File: src/rtl/pipe_stage_bank_if.sv
// Entry/exit bus of pipe_stage_bank: one payload group entering stage 0 and
// leaving the oldest stage.
interface pipe_stage_bank_if #(
  parameter int WIDTH = 32
);
  // Valid/ready: an entry moves into stage 0 on a rising clk edge where
  // in_valid && in_ready. An entry leaves the oldest stage on an edge where
  // out_fire is high. out_fire already accounts for a full-bank hold, so a
  // consumer takes out_data whenever out_fire is set and needs no ready of its own.
  logic             in_valid;
  logic [WIDTH-1:0] in_data;
  logic             in_ready;
  logic             out_valid;
  logic [WIDTH-1:0] out_data;
  logic             out_fire;

  modport master (
    output in_valid, in_data,
    input  in_ready, out_valid, out_data, out_fire
  );

  modport slave (
    input  in_valid, in_data,
    output in_ready, out_valid, out_data, out_fire
  );
endinterface

File: src/rtl/pipe_stage_bank.sv
// DEPTH-stage valid/payload register bank with stall plus bubble insertion,
// youngest-K flush and registered occupancy. Optional PIPE_PERF_EN adds counters.
module pipe_stage_bank #(
  parameter int WIDTH = 32,
  parameter int DEPTH = 4,
  parameter int CW    = $clog2(DEPTH + 1)
) (
  input  logic                       clk,
  input  logic                       rstn,
  pipe_stage_bank_if.slave           bus,
  input  logic                       stall_req,
  input  logic [$clog2(DEPTH)-1:0]   stall_stage,
  input  logic                       flush_req,
  input  logic [CW-1:0]              flush_cnt,
  output logic [DEPTH-1:0]           stage_valid,
  output logic [DEPTH*WIDTH-1:0]     stage_data,
  output logic [CW-1:0]              occupancy
`ifdef PIPE_PERF_EN
  ,
  output logic [31:0]                bubble_cnt,
  output logic [31:0]                retire_cnt
`endif
);

  logic [DEPTH-1:0] v_q, v_n;
  logic [WIDTH-1:0] d_q [DEPTH];
  logic [WIDTH-1:0] d_n [DEPTH];
  logic [CW-1:0]    occ_q, occ_n;
  logic             hold_mode;
  logic             squash;
  logic             fire;

  // Flush wins over stall; a flush with a zero count is an ordinary shift.
  assign hold_mode = stall_req && !flush_req;
  assign squash    = flush_req && (flush_cnt != '0);

  assign bus.in_ready  = !stall_req || flush_req;
  assign bus.out_valid = v_q[DEPTH-1];
  assign bus.out_data  = d_q[DEPTH-1];
  assign fire          = v_q[DEPTH-1] &&
                         !(hold_mode && (int'(stall_stage) == DEPTH - 1));
  assign bus.out_fire  = fire;

  always_comb begin
    v_n = v_q;
    for (int i = 0; i < DEPTH; i++) d_n[i] = d_q[i];

    // Stage 0 is always inside the held range when stalling.
    if (hold_mode) begin
      v_n[0] = v_q[0];
    end else if (squash) begin
      v_n[0] = 1'b0;
      d_n[0] = '0;
    end else begin
      v_n[0] = bus.in_valid;
      d_n[0] = bus.in_data;
    end

    for (int i = 1; i < DEPTH; i++) begin
      if (hold_mode && i <= int'(stall_stage)) begin
        v_n[i] = v_q[i];
      end else if (hold_mode && i == int'(stall_stage) + 1) begin
        // Bubble keeps its stale payload; only the valid bit drops.
        v_n[i] = 1'b0;
      end else if (squash && (i - 1) < int'(flush_cnt)) begin
        v_n[i] = 1'b0;
        d_n[i] = '0;
      end else begin
        v_n[i] = v_q[i-1];
        d_n[i] = d_q[i-1];
      end
    end

    occ_n = '0;
    for (int i = 0; i < DEPTH; i++) occ_n = occ_n + CW'(v_n[i]);
  end

  always_ff @(posedge clk or negedge rstn) begin
    if (!rstn) begin
      v_q   <= '0;
      occ_q <= '0;
      for (int i = 0; i < DEPTH; i++) d_q[i] <= '0;
    end else begin
      v_q   <= v_n;
      occ_q <= occ_n;
      for (int i = 0; i < DEPTH; i++) d_q[i] <= d_n[i];
    end
  end

  assign stage_valid = v_q;
  assign occupancy   = occ_q;

  for (genvar g = 0; g < DEPTH; g++) begin : g_flat
    assign stage_data[g*WIDTH +: WIDTH] = d_q[g];
  end

`ifdef PIPE_PERF_EN
  // Both counters stick at all-ones instead of wrapping.
  always_ff @(posedge clk or negedge rstn) begin
    if (!rstn) begin
      bubble_cnt <= '0;
      retire_cnt <= '0;
    end else begin
      if (!v_q[DEPTH-1] && bubble_cnt != '1) bubble_cnt <= bubble_cnt + 32'd1;
      if (fire && retire_cnt != '1)          retire_cnt <= retire_cnt + 32'd1;
    end
  end
`endif

endmodule

File: src/flat_wrapper.sv
// flat-port wrapper written by rule: the top's interface ports become plain ports
module pipe_stage_bank_flat 
#(
  parameter int WIDTH = 32,
  parameter int DEPTH = 4,
  parameter int CW    = $clog2(DEPTH + 1)
)
  (clk, rstn, stall_req, stall_stage, flush_req, flush_cnt, stage_valid, stage_data, occupancy, bus_in_valid, bus_in_data, bus_in_ready, bus_out_valid, bus_out_data, bus_out_fire);
  pipe_stage_bank_if #(.WIDTH(WIDTH)) bus_i ();
  input  logic clk;
  input  logic rstn;
  input  logic stall_req;
  input  logic [$clog2(DEPTH)-1:0] stall_stage;
  input  logic flush_req;
  input  logic [CW-1:0] flush_cnt;
  output logic [DEPTH-1:0] stage_valid;
  output logic [DEPTH*WIDTH-1:0] stage_data;
  output logic [CW-1:0] occupancy;
  input wire logic [$bits(bus_i.in_valid)-1:0] bus_in_valid;
  input wire logic [$bits(bus_i.in_data)-1:0] bus_in_data;
  output wire logic [$bits(bus_i.in_ready)-1:0] bus_in_ready;
  output wire logic [$bits(bus_i.out_valid)-1:0] bus_out_valid;
  output wire logic [$bits(bus_i.out_data)-1:0] bus_out_data;
  output wire logic [$bits(bus_i.out_fire)-1:0] bus_out_fire;
  assign bus_i.in_valid = bus_in_valid;
  assign bus_i.in_data = bus_in_data;
  assign bus_in_ready = bus_i.in_ready;
  assign bus_out_valid = bus_i.out_valid;
  assign bus_out_data = bus_i.out_data;
  assign bus_out_fire = bus_i.out_fire;
  pipe_stage_bank #(.WIDTH(WIDTH), .DEPTH(DEPTH), .CW(CW)) u_core (.clk(clk), .rstn(rstn), .bus(bus_i), .stall_req(stall_req), .stall_stage(stall_stage), .flush_req(flush_req), .flush_cnt(flush_cnt), .stage_valid(stage_valid), .stage_data(stage_data), .occupancy(occupancy));
endmodule
File: config.mk
export PLATFORM = asap7
export DESIGN_NAME = pipe_stage_bank_flat
export DESIGN_NICKNAME = d
export VERILOG_FILES = /design/src/rtl/pipe_stage_bank_if.sv /design/src/rtl/pipe_stage_bank.sv /design/src/flat_wrapper.sv
export SDC_FILE = /design/constraint.sdc
export NUM_CORES = 1
export LEC_CHECK = 0
export BUFFER_PORTS_ARGS = -buffer_cell BUFx3_ASAP7_75t_R
export CAP_MARGIN = 20
export CORE_MARGIN = 2
export CORE_UTILIZATION = 40
export CORNER = BC
export DETAILED_ROUTE_END_ITERATION = 7
export PLACE_DENSITY_LB_ADDON = 0.05
export SETUP_SLACK_MARGIN = 10.0
export SLEW_MARGIN = 15
export SYNTH_ARGS = -nofsm -noshare
export SYNTH_HDL_FRONTEND = slang
export SYNTH_SLANG_ARGS = --single-unit
File: constraint.sdc
# times in ps, capacitances in fF
create_clock -name clk -period 300 [get_ports clk]
set_clock_uncertainty 20 [all_clocks]
set_input_delay 30 -clock clk [delete_from_list [all_inputs] [get_ports clk]]
set_output_delay 30 -clock clk [all_outputs]
set_load 3 [all_outputs]
==> results.yml, run 1 <==
outcome:
  run_status: "finished clean"
place:
  pre_cts_slack_ps: 19.81
  port_buffers: 211
  routabilityCongestion: 0.5516
  dpl_cell_area_um2: 113.1
  placed_cells: 991
  dp.final_hpwl_um: 1833
setup_path:
  cp_slowest_cell: "BUFx3"
  critPathMaxFanout: 49
  path_class: "primary input to primary output"
  end_kind: "primary output"
  slowest_delay_ps: 35
  rrSetupSlack_ps: 82
  critPathTopFamily: "buffers and inverters"
  r2r-end: "u_core.occupancy[2]"
  rr_startpoint: "u_core.stage_valid[0]"
  crit_chain: "BUFx2, BUFx3, INVx1, AND2x2, INVx1, BUFx3, BUFx3"
  r2r_cells: 5
  crit_arrival_ps: 211
  start_kind: "primary input"
  cpMostUsedCell: "BUFx3"
  crit_required_ps: 250
  worst-path-buf-inv: 6
yosys:
  ys_warn_count: 1
  synth-main-ff-cell: "DFFASRHQNx1"
  avgSynthCellArea_um2: 0.1499
  synth.distinct_cells: 23
  syn_area_um2: 89.80
  syn_inst: 599
  synth_top_area_share_pct: 56.99
  ys_seq_area_share_pct: 56.99
  yosysMostFrequentCell: "INVx1"
  ys_ff_latch: 135
  synth.largest_area_cell: "DFFASRHQNx1"
  ys_top_cells_by_area: "DFFASRHQNx1, OAI22x1, INVx1"
  synth_common_cells: "INVx1, DFFASRHQNx1, BUFx2"
  async_reset_ff_share_pct: 100.0
grt:
  grt_pass1_vias: 6500
  grt_pass1_wl_um: 3775
  overflow: 0
  grt_use_total_pct: 8.123
  grt_start_max_net_pins: 50
pwr:
  p_per_area_nw_per_um2: 13180
  power.leakage_uw: 0.06018
  vdd_drop_max_uv: 4563
final_layout:
  diodes: 0
  drive_gt1_share_pct: 44.00
  fin_area_um2: 127.0
  fin_util_pct: 58.44
  nets: 1064
  stdcell_count: 1142
  synthToLayoutAreaGrowth_pct: 41.42
sta:
  timing.final.crit_share_pct: 87.00
  slew_viol_final: 0
  setup_viol: 0
  setup_ws_ps: 39.01
  setup-tns-final_ps: 0
  max_freq_mhz: 3832
  tightest_slew_ps: 187.1
  layout_min_cycle_time_ps: 261.0
  rsz0062_at_grt: "no"
  final-hold-violation-count: 0
  slew_headroom_pct: 41.54
floorplan:
  rows: 54
  design.die.area_um2: 360.4
  die_h_um: 18.98
  io_pins: 212
  start_util_pct: 41.32
  die_w_um: 18.98
  core_area_um2: 217.3
clocking:
  tritoncts: "done"
  clk_pin_slew_ps: 11
  cts_resized: 0
  cts_setup_buffers: 0
  h-tree-depth: 4
  cts-hold-fix-buffers: 119
  numCtsBuffers: 17
  clockBufferDepth: 2
  insertion_delay_ps: 62
  cts_sinks: 135
  root_buffer: "BUFx4"
routing:
  drt-total-wl_um: 2463
  via_per_inst: 6.276
  drc: 0
  dr_wl_m4_um: 259
  drtIter0Drc: 203
  route.m3.wl_um: 1130
  wl_m2_um: 961
  firstDrtPassIters: 4
  vias: 7167
  final_antenna_net_count: 0
  wl_per_cell_um: 2.157
flow_run:
  maxCapViolations: 0
hold_path:
  hold_class: "primary input to async pin"
[state kept, by name, indices dropped and copies added (netlist names)]
name                 cells
u_core.occupancy         3
u_core.bus.out_data     32
u_core.stage_valid       4
u_core.stage_data       96
[how the worst max path moves through the flow]
stage	startpoint	slack, ps	cells past startpoint	end
after floorplan	flush_req	35	9	u_core.occupancy[2]
after global placement	flush_req	28	7	u_core.occupancy[2]
after detailed placement	flush_req	20	7	u_core.occupancy[2]
after CTS	flush_req	40	7	bus_in_ready
after global routing	flush_req	29	7	bus_in_ready
final	flush_req	39	7	bus_in_ready
[layout make-up]
class                           count  area (um2)
Fill cell                        1188       90.31
Tie cell                          135       5.905
Clock inverter                     11       1.050
Sequential cell                   135       51.18
Timing Repair Buffer              345       28.56
Multi-Input combinational cell    246       26.81
Clock buffer                       21       4.126
Tap cell                          108       3.149
Inverter                          141       6.211
[cell families (layout without fill, tap and decap cells)]
kind of cell             after synthesis  after routing  synth area share [%]
other                                  1            135               0.04871
AO/OA/AOI/OAI                        156            156                 20.72
XOR/XNOR                               1              1                0.1786
AND/OR/NAND/NOR                       88             88                 8.670
adder cells (fa/ha/maj)                1              1                0.2273
buffers and inverters                217            518                 13.17
flip-flops                           135            135                 56.99
[through the flow]
step	total power (uW)	hold WS (ps)
2_1_floorplan	800.5	-6.904
3_3_place_gp	939.9	18.43
3_5_place_dp	942.9	18.39
4_1_cts	1684	4.410
5_1_grt	1727	4.154
6_report	1674	2.792
[where the power goes]
group,switching (uW),leakage [uW],total [uW],internal (uW)
combinational,224,0.0411,418,194
sequential,40.9,0.0143,552,511
clock,298,0.00471,704,406
[per-layer routing]
metal,up-vias,GRT usage (%),part of all wire [%]
M5,0,2.668,4.5
M6,0,0,0
M7,-,0,0
M1,2609,-,-
M4,116,3.679,11
M3,502,14.84,46
M2,3940,18.95,39
[tightest hold or removal path, delay by kind of cell]
| family | cells | cell delay (ps) |
|---|---|---|
| buffers and inverters | 5 | 72 |
[cell usage in the layout, fill, tap and decap left out, types with 2 or more instances in the layout]
master and instances:
BUFx3 224, BUFx8 3, INVx3 2, AND2x2 33
OAI22x1 65, INVx1 139, OR3x1 18, BUFx10 16
NAND2x1 2, OA21x2 4, AND3x1 32, INVx4 3
DFFASRHQNx1 135, INVx5 7, OA211x2 33, AO21x1 51
BUFx2 119, BUFx6f 2, TIEHIx1 135
Power figures use the tool's default switching activity.
==> inputs of run 2 (changes only) <==
Settings changed: CELL_PAD_IN_SITES_DETAIL_PLACEMENT set to 0, CELL_PAD_IN_SITES_GLOBAL_PLACEMENT set to 1, CTS_CLUSTER_DIAMETER set to 8.
==> results.yml, run 2 (synthesis gave the netlist of run 1 again) <==
floorplan:
  rows: 54
  die_h_um: 18.98
  die_w_um: 18.98
  core_area_um2: 217.3
  design.die.area_um2: 360.4
  io_pins: 212
  start_util_pct: 41.32
place:
  dp.final_hpwl_um: 1837
  port_buffers: 211
  routabilityCongestion: 0.5592
routing:
  drtIter0Drc: 205
  drc: 0
  via_per_inst: 6.291
  drt-total-wl_um: 2460
  final_antenna_net_count: 0
  firstDrtPassIters: 4
  wl_per_cell_um: 2.158
  vias: 7172
setup_path:
  crit_arrival_ps: 214
  crit_required_ps: 250
  crit_chain: "BUFx2, BUFx3, INVx1, AND2x2, INVx1, BUFx3, BUFx3"
  start_kind: "primary input"
  critPathMaxFanout: 49
  cp_slowest_cell: "BUFx3"
  cpMostUsedCell: "BUFx3"
  end_kind: "primary output"
  slowest_delay_ps: 41
  path_class: "primary input to primary output"
final_layout:
  drive_gt1_share_pct: 43.90
  synthToLayoutAreaGrowth_pct: 42.00
  fillers: 1248
  diodes: 0
  final_common_cell: "BUFx3"
  nets: 1062
  regArea_um2: 51.18
  multi_input_area_um2: 26.81
  layout_common_cells: "BUFx3, INVx1, DFFASRHQNx1, TIEHIx1, BUFx2"
  largest_reg_flops: 96
grt:
  grt_pass1_wl_um: 3762
  overflow: 0
  grt_use_m2_pct: 18.01
  m3_usage_pct: 15.51
  grt-busiest-layer: "M2"
  grt_use_total_pct: 8.118
  grt_util_m4_pct: 3.991
  grt_pass1_vias: 6568
  grt_start_max_net_pins: 50
clocking:
  cts_sinks: 135
  clockBufferDepth: 2
  numCtsBuffers: 17
  insertion_delay_ps: 63
  cts_resized: 0
  clk_pin_slew_ps: 12
  h-tree-depth: 4
  root_buffer: "BUFx4"
  cts_setup_buffers: 0
  tritoncts: "done"
pwr:
  vdd_drop_max_uv: 4373
  power.leakage_uw: 0.06090
  p_per_area_nw_per_um2: 13680
outcome:
  run_status: "finished clean"
sta:
  max_freq_mhz: 3784
  rsz0062_at_grt: "no"
  final-hold-violation-count: 0
  timing.hold.ws_ps: 3.832
  layout_min_cycle_time_ps: 264.3
  slew_headroom_pct: 36.06
  setup_viol: 0
  timing.final.crit_share_pct: 88.10
  slew_viol_final: 0
  setup-tns-final_ps: 0
  tightest_slew_ps: 204.6
hold_path:
  hold_class: "primary input to async pin"
flow_run:
  maxCapViolations: 0
-- run 2: changes by cell type in the layout (fill, tap and decap cells not counted) --
cell,previous run,this run
BUFx12,1,6
INVx5,7,3
BUFx2,119,117
BUFx3,224,222
BUFx6f,2,4
INVx3,2,4
INVx4,3,1
BUFx8,3,2
-- run 2: cell type report --
type | instances | share of cell area [%]
multi-input cells | 246 | 21.03
clock buffers | 25 | 4.013
tie cells | 135 | 4.631
repair buffers | 343 | 22.38
flip-flops and latches | 135 | 40.13
clock inverters | 7 | 0.4802
inverters | 141 | 4.871
well taps | 108 | 2.470
-- run 2: worst paths after layout --
kind                                       startpoint                    end  slack (ps)  cells after the start
worst max-delay path                        flush_req           bus_in_ready          36                      7
worst min-delay path                             rstn  u_core.stage_data[83]           4                      5
worst max register to register  u_core.stage_valid[1]    u_core.occupancy[1]          90                      6
worst min register to register  u_core.stage_data[53]  u_core.stage_data[85]          15                      1
max in group asynchronous                        rstn  u_core.stage_data[31]         175                      5
min in group clk                       bus_in_data[9]   u_core.stage_data[9]           6                      6
-- run 2: through the flow --
step	cells	util, %	setup WS (ps)	area (um2)	total power, uW
finish	1140	58.68	35.71	127.5	1745
global route	1140	58.68	27.59	127.5	1798
CTS	1140	58.68	35.76	127.5	1753
detailed placement	991	52.12	19.87	113.3	943.5
global placement	991	52.12	23.77	113.3	941.1
floorplan	733	-	34.73	95.66	800.5
-- run 2: per-layer routing --
metal / wire length (um) / vias to the layer above
M1: - / 2605
M2: 957 / 3977
M3: 1140 / 473
M4: 252 / 117
M5: 110 / 0
M6: 0 / 0
M7: 0 / -
-- run 2: power breakdown --
| group | switching [uW] | internal, uW |
|---|---|---|
| combinational | 224 | 193 |
| sequential | 40.5 | 511 |
| clock | 284 | 491 |
| total | 549 | 1200 |
-- run 2: repair_timing --
item | 4_1_cts | 5_1_grt
setup endpoints to repair | 0 | 0
hold buffers | 117 | 0
endpoints found under the hold margin | 96 | 0
-- run 2: critical path, delay by kind of cell --
family                 cells  cell delay, ps
buffers and inverters      6             136
AND/OR/NAND/NOR            1              33
